`src/rtl/fixed_pkg.sv`:
```
// Shared Q10.10 constants and the power FSM state encoding.
// The root engine uses the same Q constants.
package fixed_pkg;

   localparam int DATA_W = 20;
   localparam int FRAC_W = 10;
   localparam int EXP_W  = 3;

   localparam logic [DATA_W-1:0] Q_ONE = 20'h00400;
   localparam logic [DATA_W-1:0] Q_SAT = 20'hFFFFF;

   typedef enum logic [1:0] {
      S_IDLE   = 2'd0,
      S_MUL    = 2'd1,
      S_DONE   = 2'd2,
      S_OUTPUT = 2'd3
   } pwr_state_t;

endpackage

```
`src/rtl/q_mul_sat.sv`:
```
// Combinational unsigned Q10.10 multiply: truncates the fraction and clamps
// to full scale, flagging overflow.
module q_mul_sat
   import fixed_pkg::*;
(
   input  logic [DATA_W-1:0] a,
   input  logic [DATA_W-1:0] b,
   output logic [DATA_W-1:0] q,
   output logic              ovf
);

   logic [2*DATA_W-1:0] prod;
   logic [2*DATA_W-1:0] prod_sh;

   always_comb begin
      prod    = {{DATA_W{1'b0}}, a} * {{DATA_W{1'b0}}, b};
      prod_sh = prod >> FRAC_W;
      // Any bit above the Q10.10 range means the truncated value exceeds Q_SAT.
      ovf     = |prod_sh[2*DATA_W-1:DATA_W];
      q       = ovf ? Q_SAT : prod_sh[DATA_W-1:0];
   end

endmodule

```
`src/rtl/fixed_power.sv`:
```
// Sequential Q10.10 integer power: out = base ^ k, k in 0..7, one multiply
// per cycle with early exit when the running product saturates.
//
// state    | meaning
// ---------+------------------------------------------------------------
// S_IDLE   | waiting for in_valid; latch operands, acc = 1.0
// S_MUL    | acc = trunc(acc * base); leave on last step or on saturation
// S_DONE   | register the result into the output stage
// S_OUTPUT | out_valid pulse cycle; back to idle
module fixed_power
   import fixed_pkg::*;
(
   input  logic              clk,
   input  logic              rst_n,
   input  logic              in_valid,
   input  logic [DATA_W-1:0] in_data_1,
   input  logic [EXP_W-1:0]  in_data_2,
   output logic              busy,
   output logic              out_valid,
   output logic [DATA_W-1:0] out_data,
   output logic              out_sat
);

   pwr_state_t        state;
   pwr_state_t        state_nxt;
   logic [DATA_W-1:0] acc;
   logic [DATA_W-1:0] base_r;
   logic [EXP_W-1:0]  exp_r;
   logic [EXP_W-1:0]  cnt;
   logic [EXP_W-1:0]  cnt_inc;
   logic              sat_r;
   logic [DATA_W-1:0] mul_q;
   logic              mul_ovf;

   q_mul_sat u_mul (
      .a   (acc),
      .b   (base_r),
      .q   (mul_q),
      .ovf (mul_ovf)
   );

   always_comb begin
      cnt_inc   = cnt + 1'b1;
      state_nxt = state;
      case (state)
         S_IDLE: begin
            if (in_valid) begin
               state_nxt = (in_data_2 != '0) ? S_MUL : S_DONE;
            end
         end
         S_MUL: begin
            if (mul_ovf || (cnt_inc == exp_r)) begin
               state_nxt = S_DONE;
            end
         end
         S_DONE:   state_nxt = S_OUTPUT;
         S_OUTPUT: state_nxt = S_IDLE;
         default:  state_nxt = S_IDLE;
      endcase
   end

   always_ff @(posedge clk) begin
      if (rst_n) begin
         state     <= S_IDLE;
         acc       <= '0;
         base_r    <= '0;
         exp_r     <= '0;
         cnt       <= '0;
         sat_r     <= 1'b0;
         busy      <= 1'b0;
         out_valid <= 1'b0;
         out_data  <= '0;
         out_sat   <= 1'b0;
      end else begin
         state     <= state_nxt;
         busy      <= (state_nxt != S_IDLE);
         out_valid <= 1'b0;
         out_data  <= '0;
         out_sat   <= 1'b0;
         case (state)
            S_IDLE: begin
               if (in_valid) begin
                  base_r <= in_data_1;
                  exp_r  <= in_data_2;
                  acc    <= Q_ONE;
                  cnt    <= '0;
                  sat_r  <= 1'b0;
               end
            end
            S_MUL: begin
               // Saturation is sticky: acc pins at full scale and the loop ends.
               if (mul_ovf) begin
                  acc   <= Q_SAT;
                  sat_r <= 1'b1;
               end else begin
                  acc <= mul_q;
                  cnt <= cnt_inc;
               end
            end
            S_DONE: begin
               out_valid <= 1'b1;
               out_data  <= acc;
               out_sat   <= sat_r;
            end
            default: ;
         endcase
      end
   end

endmodule

```
`config.mk`:
```
export PLATFORM = ihp-sg13g2
export DESIGN_NAME = fixed_power
export DESIGN_NICKNAME = d
export VERILOG_FILES = /design/src/rtl/fixed_pkg.sv /design/src/rtl/q_mul_sat.sv /design/src/rtl/fixed_power.sv
export SDC_FILE = /design/constraint.sdc
export NUM_CORES = 1
export LEC_CHECK = 0
export BUFFER_PORTS_ARGS = -buffer_cell sg13g2_buf_2
export CAP_MARGIN = 20
export CELL_PAD_IN_SITES_DETAIL_PLACEMENT = 0
export CELL_PAD_IN_SITES_GLOBAL_PLACEMENT = 1
export CORE_MARGIN = 35
export CORE_UTILIZATION = 35
export CTS_CLUSTER_DIAMETER = 40
export DETAILED_ROUTE_END_ITERATION = 10
export GPL_ROUTABILITY_DRIVEN = 0
export GPL_TIMING_DRIVEN = 0
export PLACE_DENSITY_LB_ADDON = 0.08
export SYNTH_ARGS = -nofsm -noshare
export SYNTH_HDL_FRONTEND = slang
export SYNTH_SLANG_ARGS = --single-unit
```
`constraint.sdc`:
```
create_clock -name clk -period 6.7 [get_ports clk]
set_input_delay 0.335 -clock clk [delete_from_list [all_inputs] [get_ports clk]]
set_output_delay 0.335 -clock clk [all_outputs]
set_load 0.02 [all_outputs]
```
* Word-level counts from Yosys, hierarchy flattened
Index checks and enable logic that the tools add are counted.
** Cells by class
- Add/sub/neg operators :: 1
- Multiply operators :: 1
- Equality and inequality tests :: 7
- Muxes and demuxes :: 14
- Bitwise gates (word level) :: 1
- Reduce and logical (&&, ||, !) cells :: 11
** Operators by type and width (count)
- multiplier 20 x 20 -> 40 bit :: 1
- 2-to-1 mux 20 bit :: 2
- case mux 20 bit (2 select lines) :: 1
- OR reduction 10 bit :: 1
- case mux 2 bit (4 select lines) :: 1
- 2-to-1 mux 2 bit :: 3
- 2-to-1 mux 3 bit :: 2
- inequality test 2 bit, second input constant :: 3
- case mux 3 bit (2 select lines) :: 1
- AND reduction 3 bit :: 2
- equality test 2 bit, second input constant :: 2
- AND reduction 2 bit :: 2
- nonzero test 2 bit :: 2
- adder 3 x 1 -> 3 bit, second input constant :: 1
- equality test 3 bit :: 1
- 2-to-1 mux 1 bit :: 3
- nonzero test 3 bit :: 1
- equality test 2 x 1 -> 1 bit, second input constant :: 1
- logical NOT 2 bit :: 1
- case mux 1 bit (2 select lines) :: 1
- OR reduction 2 bit :: 1
- logical OR 1 bit :: 1
- inverter 1 bit :: 1
** Storage, ports and cells
- Bits in registers :: 72
- Bits of input ports :: 26
- Output and inout port bits :: 23
- Logic and storage cells :: 45

* Logic depth before layout (Yosys ltp)
Gate-level depths: netlist (run 1).
- Word-level depth :: 6
- Gate-level depth with buffers :: 41
- Depth with buffers taken out :: 28

* Modules after synthesis
Synthesis (run 1) repeated with hierarchy kept, for this count alone.
** Second synthesis, totals
- Cells, all modules :: 3930
- Area, all modules :: 43968.7 µm²
** By module, submodules not included
- q_mul_sat :: instances 1, cells each 3639, area an instance 38153.6 µm², seq. area each 0.0 µm²
- fixed_power :: instances 1, cells each 291, area an instance 5815.1 µm², seq. area each 3527.2 µm²

* Worst setup path before layout (run 1)
No wires, ideal clock.
- Kind :: flip-flop to flip-flop
- From :: register base_r[10]
- To :: register acc[13]
- Library setup time :: 0.126 ns
- Arrival :: 4.064 ns
- Data required time :: 6.574 ns
- Slack :: 2.510 ns
- Stages on the path, launching flop included :: 35
- Path buffers :: 7
- Period minus slack after synthesis :: 4.190 ns
- Path through :: dfrbpq_1 -> buf_8 -> buf_8 -> buf_16 -> buf_4 -> nand2_1 -> xnor2_1 -> xnor2_1 -> xor2_1 -> xnor2_1 -> xnor2_1 -> xor2_1 -> xnor2_1 -> xnor2_1 -> xnor2_1 -> xnor2_1 -> xor2_1 -> mux2_1 -> o21ai_1 -> and2_1 -> and3_1 -> nand4_1 -> nand2_2 -> a21oi_2 -> o21ai_1 -> a21oi_1 -> o21ai_1 -> xnor2_1 -> and4_1 -> buf_8 -> nand2_2 -> buf_8 -> buf_16 -> o21ai_1 -> a21oi_1
** Between the ends
- Longest elaborated chain between the ends :: 4
** Ends and longest elaborated chain
- start: declaration :: RTL line fixed_power.sv:27 : logic [DATA_W-1:0] base_r;
- start signal: assignment :: RTL line fixed_power.sv:83 : base_r <= in_data_1;
- multiplier 20 x 20 -> 40 bit (*) :: RTL line q_mul_sat.sv:16 : prod = {{DATA_W{1'b0}}, a} * {{DATA_W{1'b0}}, b};
- OR reduction 10 bit :: RTL line q_mul_sat.sv:19 : ovf = |prod_sh[2*DATA_W-1:DATA_W];
- 2-to-1 mux 20 bit (*) :: RTL line fixed_power.sv:92 : if (mul_ovf) begin
- case mux 20 bit (2 select lines) (*) :: RTL line fixed_power.sv:80 : case (state)
- end signal: assignment :: RTL line fixed_power.sv:96 : acc <= mul_q;
- end: declaration :: RTL line fixed_power.sv:26 : logic [DATA_W-1:0] acc;
Mark *: on every way between the ends. The rest lies on a longest branch, timed or not.
A chain may end at the register's enable or synchronous reset.

* Worst setup path in the final report (run 1)
- From :: register base_r[12]
- To :: register acc[14]
Same word-level chain as after synthesis.

==> results of run 1 <==
==> Yosys cell counts, drive strengths merged <==
library cell	instances
inv	103
mux2	23
buf	385
and4	17
nand3b	21
and2	124
nand2	646
a21oi	233
or2	79
dfrbpq	72
nand3	86
or4	3
and3	30
or3	23
o21ai	373
nor4	9
nand2b	57
nand4	93
a22oi	113
nor2	223
nor3	59
xnor2	520
a21o	92
a221oi	28
tiehi	1
xor2	177
nor2b	53
==> per-stage QoR <==
step,cells,utilization,setup slack (ns),hold WS [ns],setup TNS (ns)
floorplan,3714,-,2.51,0.255,0
global placement,3760,0.362,0.441,0.272,0
detailed placement,3939,0.373,-0.943,0.281,-16.61
CTS,3968,0.381,0.00501,0.223,0
global route,4005,0.385,-0.0188,0.204,-0.0188
finish,4005,0.385,0.564,0.273,0
==> where the power goes <==
| group | internal [µW] | switching (µW) |
|---|---|---|
| combinational | 1720 | 2650 |
| clock | 370 | 188 |
| sequential | 717 | 30.2 |
==> critical path: cells and delay by family, from the launching register on <==
family / cells / cell delay, ns
XOR/XNOR: 5 / 0.83
flip-flops: 1 / 0.19
buffers and inverters: 18 / 2.42
AO/OA/AOI/OAI: 9 / 1.12
AND/OR/NAND/NOR: 12 / 1.41
==> timing repair <==
action                                  4_1_cts  5_1_grt
setup buffers                                 4       37
pin swaps                                     4       28
endpoints found under the hold margin         0        0
endpoints found under the setup margin       26       24
gates resized for setup                       7       43
==> state kept, by name, summed over array words and instances, names as in the netlist <==
register   flops
out_data      20
acc           20
sat_r          1
cnt            3
out_sat        1
state          2
base_r        20
exp_r          3
busy           1
out_valid      1
==> per-layer routing <==
| metal | share of wire | track usage | vias to the layer above |
|---|---|---|---|
| Metal3 | 0.48 | 0.171 | 721 |
| Metal5 | 0.0054 | 0.00144 | - |
| Metal1 | - | - | 12700 |
| Metal4 | 0.057 | 0.00898 | 28 |
| Metal2 | 0.46 | 0.208 | 11500 |
==> layout make-up <==
class	instances	area, µm²	area share
multi-input combinational	3082	31700	0.721
inverter	103	561	0.0128
tie	72	523	0.0119
clock buffer	17	771	0.0175
sequential	72	3530	0.0802
timing repair buffer	266	2210	0.0502
buffer	385	4610	0.105
clock inverter	8	43.5	0.000991
==> cells by family after synthesis <==
| logic type | share of synthesized area |
|---|---|
| buffers and inverters | 0.128 |
| muxes | 0.0103 |
| and+or+nand+nor | 0.318 |
| DFF | 0.0873 |
| other | 0.000180 |
| AOI/OAI and AO/OA | 0.206 |
| xor gates and xnor gates | 0.250 |
==> worst paths after layout <==
kind / startpoint / end
worst min register to register: sat_r$_SDFFE_PP0P_ / out_sat$_SDFF_PP0_
worst max register to register: base_r[12]$_SDFFE_PP0P_ / acc[14]$_SDFFE_PP0P_
worst min-delay path: in_data_1[0] / base_r[0]$_SDFFE_PP0P_
worst max-delay path: base_r[12]$_SDFFE_PP0P_ / acc[14]$_SDFFE_PP0P_
==> results.yml, run 1 <==
outcome:
  status: "finished with violations"
  violations: "max-fanout violations"
route:
  wl_metal3_um: 60700
  drt-total-wl_um: 127000
  via_count: 25000
  drt_pass1_iterations: 5
  metal4_length_um: 7210
  routedLengthmetal2_um: 58500
  vias_per_cell: 6.24
  wl_per_cell_um: 31.7
  drc: 0
  drt_iter0_markers: 1633
  detail-route-antenna-nets: 0
clock_network:
  clk_pin_slew_ns: 0.03
  htreeDepth: 4
  root_buffer: "buf_16"
  cts_num_sinks: 72
  holdBufCountCts: 0
  ctsLongestPathBuffers: 2
  cts_tree: "built"
  cts_buffers: 17
  insertion_delay_ns: 0.25
timing:
  min_period_over_period: 0.916
  hold_violations: 0
  tightest_slew_ns: 0.520
  skew_ns: 0.0291
  drv_fanout: 1
  max_freq_ghz: 0.163
  slew_headroom: 0.793
  slew_viol_final: 0
  timing.final.crit_period_ns: 6.14
  final-setup-viol-count: 0
setup_path:
  r2r_setup_slack_ns: 0.56
  worst-path-max-fanout: 8
  cp_slowest_cell: "and4_1"
  worst-setup-path-type: "reg -> reg"
  reg2reg_depth: 44
  worst_setup_path_start_kind: "flop"
  max_stage_delay_ns: 0.24
  cp.arrival_ns: 6.23
  cp-end-kind: "flop"
  required_ns: 6.79
global_routing:
  gr-total-overflow: 0
  grt_max_degree: 17
  grt_pass1_wl_um: 183000
  grt_pass1_vias: 24500
  antenna_found_initial: 0
  grtUsageTotal: 0.0966
power:
  power.density_nw_per_um2: 129
  ir_drop_v: 0.0151
  leakage_uw: 4.53
  report.power.total_uw: 5680
layout:
  fin_nets: 4025
  drive_gt1_frac: 0.0797
  layout_commonest_cell: "nand2_1"
  antenna_cells: 0
  areaGrowthSynthToFinish_pct: 8.78
  mostFrequentLayoutCells: "nand2_1 (639), xnor2_1 (520), o21ai_1 (373)"
  fin_area_um2: 44000
  filler_cell_count: 7839
placed_design:
  hpwl_um: 109000
  dpl_cell_area_um2: 42600
  numPortBuffers: 46
flow_run:
  cap_violations: 0
synth:
  yosys_register_bits: 72
  syn_area_um2: 40400
  ys_seq_area_frac: 0.0873
  ys_types: 35
  synth_top_area_frac: 0.187
  yosys-top-cells-area: "xnor2_1 (19%), nand2_1 (12%), dfrbpq_1 (8.7%), o21ai_1 (8.4%), xor2_1 (6.4%)"
  synth_warnings: 1
  synth.avg_cell_area_um2: 11.1
  syn_inst: 3643
  synth_top_area_cell: "xnor2_1"
die:
  n_tap_cell: 0
  die_w_um: 410
  io_pins: 49
  die_height_um: 410
  start_util: 0.354
  die_area_um2: 168000
  rows: 89
  core_area_um2: 114000
hold_path:
  hold_path.class: "in -> reg"
  min_path_cells: 3
(Power assumes the default switching activity.)
==> inputs of run 2 (changes only) <==
==> constraint.sdc (replaced) <==
create_clock -name clk -period 6.7 [get_ports clk]
set_input_delay 0 -clock clk [delete_from_list [all_inputs] [get_ports clk]]
set_output_delay 0 -clock clk [all_outputs]
set_load 0.02 [all_outputs]
==> run 2 against run 1 <==
Against the previous run:
- the flow still finishes with violations (max-fanout violations)
- critical path depth fell by 4
- clock power about the same
- combinational power is essentially flat
- fmax is 0.48% higher
- sequential share of layout area is 0.071 points lower
- via count increased by 0.86%
- non-clock buffer count grew 24
- die area did not move
- sequential cell count unchanged
- setup slack gained 0.029 ns
- global-route usage barely moved
- clock-buffer cell count unchanged
==> results.yml, run 2 (synthesis results as in run 1) <==
global_routing:
  grtUsageTotal: 0.0968
  grt_pass1_wl_um: 183000
  grt_max_degree: 17
  antenna_found_initial: 0
  grt_pass1_vias: 24600
  gr-total-overflow: 0
timing:
  drv_fanout: 1
  timing.final.crit_period_ns: 6.11
  hold_violations: 0
  final-setup-viol-count: 0
  min_period_over_period: 0.911
  tightest_slew_ns: 0.506
  slew_viol_final: 0
  max_freq_ghz: 0.164
  fin_setup_tns_ns: 0
  skew_ns: 0.0244
  slew_headroom: 0.798
route:
  drt-total-wl_um: 127000
  via_count: 25200
  wl_per_cell_um: 31.6
  detail-route-antenna-nets: 0
  vias_per_cell: 6.25
  drc: 0
  drt_pass1_iterations: 5
  drt_iter0_markers: 1555
setup_path:
  worst_setup_path_start_kind: "flop"
  cp_slowest_cell: "o21ai_1"
  worst_r2r_endpoint: "acc[14]$_SDFFE_PP0P_"
  worst-setup-path-type: "reg -> reg"
  startpoint: "acc[1]$_SDFFE_PP0P_"
  worst-path-max-fanout: 8
  required_ns: 6.80
  max_stage_delay_ns: 0.39
  cp-end-kind: "flop"
  r2r_start: "acc[1]$_SDFFE_PP0P_"
  reg2reg_depth: 40
  crit_end: "acc[14]$_SDFFE_PP0P_"
  r2r_setup_slack_ns: 0.59
  cp.arrival_ns: 6.20
clock_network:
  ctsLongestPathBuffers: 2
  htreeDepth: 4
  cts_buffers: 17
  clk_pin_slew_ns: 0.03
  cts_tree: "built"
  insertion_delay_ns: 0.24
  root_buffer: "buf_16"
  cts_num_sinks: 72
outcome:
  status: "finished with violations"
  violations: "max-fanout violations"
layout:
  drive_gt1_frac: 0.0792
  filler_cell_count: 7810
  layout_commonest_cell: "nand2_1"
  areaGrowthSynthToFinish_pct: 9.75
  mostFrequentLayoutCells: "nand2_1 (639), xnor2_1 (520), o21ai_1 (373)"
  fin_nets: 4049
  biggestRegsByFlops: "acc x20, base_r x20, out_data x20"
  antenna_cells: 0
die:
  n_tap_cell: 0
  start_util: 0.354
  die_area_um2: 168000
  die_w_um: 410
  core_area_um2: 114000
  io_pins: 49
  rows: 89
  die_height_um: 410
power:
  power.share.clock: 0.099
  p_seq_frac: 0.132
  swShare: 0.504
  ir_drop_v: 0.0151
  p_switching_uw: 2860
  report.power.total_uw: 5680
  internal-power_uw: 2810
  power.density_nw_per_um2: 128
  leakage_uw: 4.52
  comb_power_share: 0.770
hold_path:
  hold_path.class: "in -> reg"
placed_design:
  numPortBuffers: 46
  hpwl_um: 109000
flow_run:
  cap_violations: 0
[run 2: repair_timing]
item / in CTS / in global routing
endpoints found under the setup margin: 26 / 24
setup buffers: 4 / 37
pin swaps: 4 / 28
hold endpoints to repair: 24 / 0
hold buffers: 24 / 0
cloned: 0 / 0
resized for setup: 7 / 43
[run 2: metrics by stage]
stage / utilization / hold slack [ns] / setup slack [ns] / cell area, µm² / instances
finish: 0.388 / 0.0693 / 0.594 / 44300 / 4029
global route: 0.388 / 0.0745 / -0.0188 / 44300 / 4029
CTS: 0.385 / 0.0102 / 0.00501 / 43900 / 3992
detailed placement: 0.373 / 0.178 / -0.943 / 42600 / 3939
global placement: 0.362 / 0.178 / 0.441 / 41300 / 3760
floorplan: - / 0.106 / 2.51 / 40900 / 3714
[run 2: worst min-delay path by stage]
stage / startpoint / endpoint / cells after the start
after floorplan: in_data_1[0] / base_r[0]$_SDFFE_PP0P_ / 2
after global routing: in_valid / busy$_SDFF_PP0_ / 3
after CTS: in_valid / busy$_SDFF_PP0_ / 3
after detailed placement: in_data_1[13] / base_r[13]$_SDFFE_PP0P_ / 3
after global placement: in_data_1[5] / base_r[5]$_SDFFE_PP0P_ / 3
final: in_valid / busy$_SDFF_PP0_ / 3
[run 2: layer usage]
layer   global-route usage  routed length (µm)  vias up
Metal5             0.00144                 701        -
Metal4             0.00911                7300       34
Metal3               0.171               60700      774
Metal2               0.209               58500    11600
Metal1                   -                   -    12800
[run 2: final cells by class]
class	count	area [µm²]	share of cell area
inverters	103	561	0.0126
repair buffers	290	2600	0.0586
tie cells	72	523	0.0118
clock buffers	17	771	0.0174
clock inverters	8	43.5	0.000982
multi-input cells	3082	31700	0.715
plain buffers	385	4610	0.104
flip-flops and latches	72	3530	0.0795
[run 2: power by group through the flow]
stage	registers, µW	clock network, µW	logic, µW
finish	748	560	4380
global route	752	587	4760
CTS	747	567	4310
detailed placement	753	0	4280
global placement	750	0	4070
floorplan	747	0	2920
[run 2: worst max-delay path, delay by kind of cell (launching register included)]
| family | cells | cell delay (ns) |
|---|---|---|
| AOI/OAI and AO/OA | 11 | 1.70 |
| xor gates and xnor gates | 7 | 1.14 |
| buffers and inverters | 16 | 2.25 |
| DFF | 1 | 0.19 |
| muxes | 1 | 0.15 |
| and+or+nand+nor | 5 | 0.51 |
==> inputs of run 3 (changes only) <==
- CORE_ASPECT_RATIO: not set -> 0.9
==> run 3 against run 2 <==
Against the previous run:
- the flow still finishes with violations (max-fanout violations)
- combinational power shrank 1%
- highest routed layer unchanged
- routed wire length grew 0.61%
- non-clock buffer count shrank 15
- sequential cell count is the same
- via count shrank 1.5%
- utilization is essentially flat
- clock-buffer cell count is the same
- first-iteration DRC count shrank 12%
- final area shrank 0.40%
- die area is essentially flat
- register-to-register slack lost 0.16 ns
- sequential share of layout area is essentially flat
==> results.yml, run 3 (synthesis results as in run 1) <==
timing:
  max_freq_ghz: 0.160
  slew_headroom: 0.825
  rsz0062_at_grt: "yes"
  tightest_slew_ns: 0.438
  min_period_over_period: 0.935
  holdWs_ns: 0.00357
  hold_violations: 0
  final-setup-viol-count: 0
  skew_ns: 0.00955
  drv_fanout: 1
  timing.final.crit_period_ns: 6.26
  slew_viol_final: 0
clock_network:
  htreeDepth: 4
  cts_num_sinks: 72
  root_buffer: "buf_16"
  clk_pin_slew_ns: 0.03
  ctsLongestPathBuffers: 2
  cts_buffers: 17
  insertion_delay_ns: 0.23
  cts_tree: "built"
route:
  via_count: 24800
  drt_pass1_iterations: 5
  wl_per_cell_um: 31.9
  detail-route-antenna-nets: 0
  wl_metal3_um: 65700
  vias_per_cell: 6.18
  drt_iter0_markers: 1371
  drt-total-wl_um: 128000
  routedLengthmetal2_um: 56100
  metal4_length_um: 5530
  drc: 0
layout:
  biggestRegsByFlops: "acc x20, base_r x20, out_data x20"
  fin_nets: 4034
  areaGrowthSynthToFinish_pct: 9.31
  layout_commonest_cell: "nand2_1"
  fin_util: 0.388
  antenna_cells: 0
  mostFrequentLayoutCells: "nand2_1 (641), xnor2_1 (520), o21ai_1 (373)"
  drive_gt1_frac: 0.0747
outcome:
  status: "finished with violations"
  violations: "max-fanout violations"
flow_run:
  cap_violations: 0
setup_path:
  worst-path-max-fanout: 8
  cp_slowest_cell: "xnor2_1"
  required_ns: 6.80
  cp.arrival_ns: 6.36
  worst_setup_path_start_kind: "flop"
  max_stage_delay_ns: 0.29
  critPathMostFrequentCell: "o21ai_1"
  cp-end-kind: "flop"
  worst-setup-path-type: "reg -> reg"
die:
  io_pins: 49
  die_height_um: 392
  die_area_um2: 168000
  die_w_um: 428
  rows: 84
  core_area_um2: 114000
  start_util: 0.355
  n_tap_cell: 0
placed_design:
  hpwl_um: 110000
  numPortBuffers: 46
global_routing:
  gr-total-overflow: 0
  grt_pass1_wl_um: 184000
  grtUsageTotal: 0.0963
  grt_max_degree: 17
  grt_pass1_vias: 24800
  antenna_found_initial: 0
power:
  power.density_nw_per_um2: 127
  ir_drop_v: 0.0102
  leakage_uw: 4.50
hold_path:
  hold_path.class: "in -> reg"
run 3: final cells by class:
type	count	area [µm²]
fillers	7772	69500
multi-input cells	3082	31700
plain buffers	385	4610
flip-flops and latches	72	3530
repair buffers	275	2420
clock buffers	17	771
inverters	103	561
tie cells	72	523
clock inverters	8	43.5
run 3: worst paths after layout:
kind                                 from                     end  slack [ns]  cells after the start
setup / recovery  base_r[13]$_SDFFE_PP0P_    acc[14]$_SDFFE_PP0P_        0.44                     42
hold / removal               in_data_1[6]  base_r[6]$_SDFFE_PP0P_       0.004                      3
setup reg to reg  base_r[13]$_SDFFE_PP0P_    acc[14]$_SDFFE_PP0P_        0.44                     42
hold reg to reg        sat_r$_SDFFE_PP0P_      out_sat$_SDFF_PP0_        0.28                      1
run 3: worst max-delay path: cells and delay by family (launching register included):
kind	cells	cell delay, ns
buffers and inverters	15	2.22
AOI/OAI and AO/OA	11	1.41
and+or+nand+nor	10	1.27
xor gates and xnor gates	5	0.79
DFF	1	0.23
muxes	1	0.19
run 3: where the power goes:
group | switching, µW | internal [µW]
registers | 28.4 | 717
logic | 2600 | 1720
clock network | 185 | 370
total | 2810 | 2810
run 3: routing by layer:
layer   global-route usage  vias up  share of wire
Metal1                   -    12700              -
Metal2               0.195    11500           0.44
Metal3               0.184      568           0.51
Metal4             0.00599       37          0.043
Metal5            0.000986        -         0.0057
run 3: what timing repair did:
item	4_1_cts	5_1_grt
setup buffers	6	20
endpoints found under the hold margin	24	0
pin swaps	6	20
setup endpoints to repair	26	26
hold buffers	24	0
resized for setup	11	33
gates cloned	0	0
run 3: metrics by stage:
stage / TNS (ns) / setup slack [ns] / instance area (µm²) / cells / power (µW)
after floorplan: 0 / 2.51 / 40900 / 3714 / 3670
after global placement: 0 / 0.356 / 41300 / 3760 / 4770
after detailed placement: -17.58 / -0.973 / 42600 / 3939 / 4960
after CTS: 0 / 0.00945 / 43900 / 3994 / 5560
after global routing: -0.0150 / -0.0150 / 44200 / 4014 / 6010
final: 0 / 0.438 / 44200 / 4014 / 5620
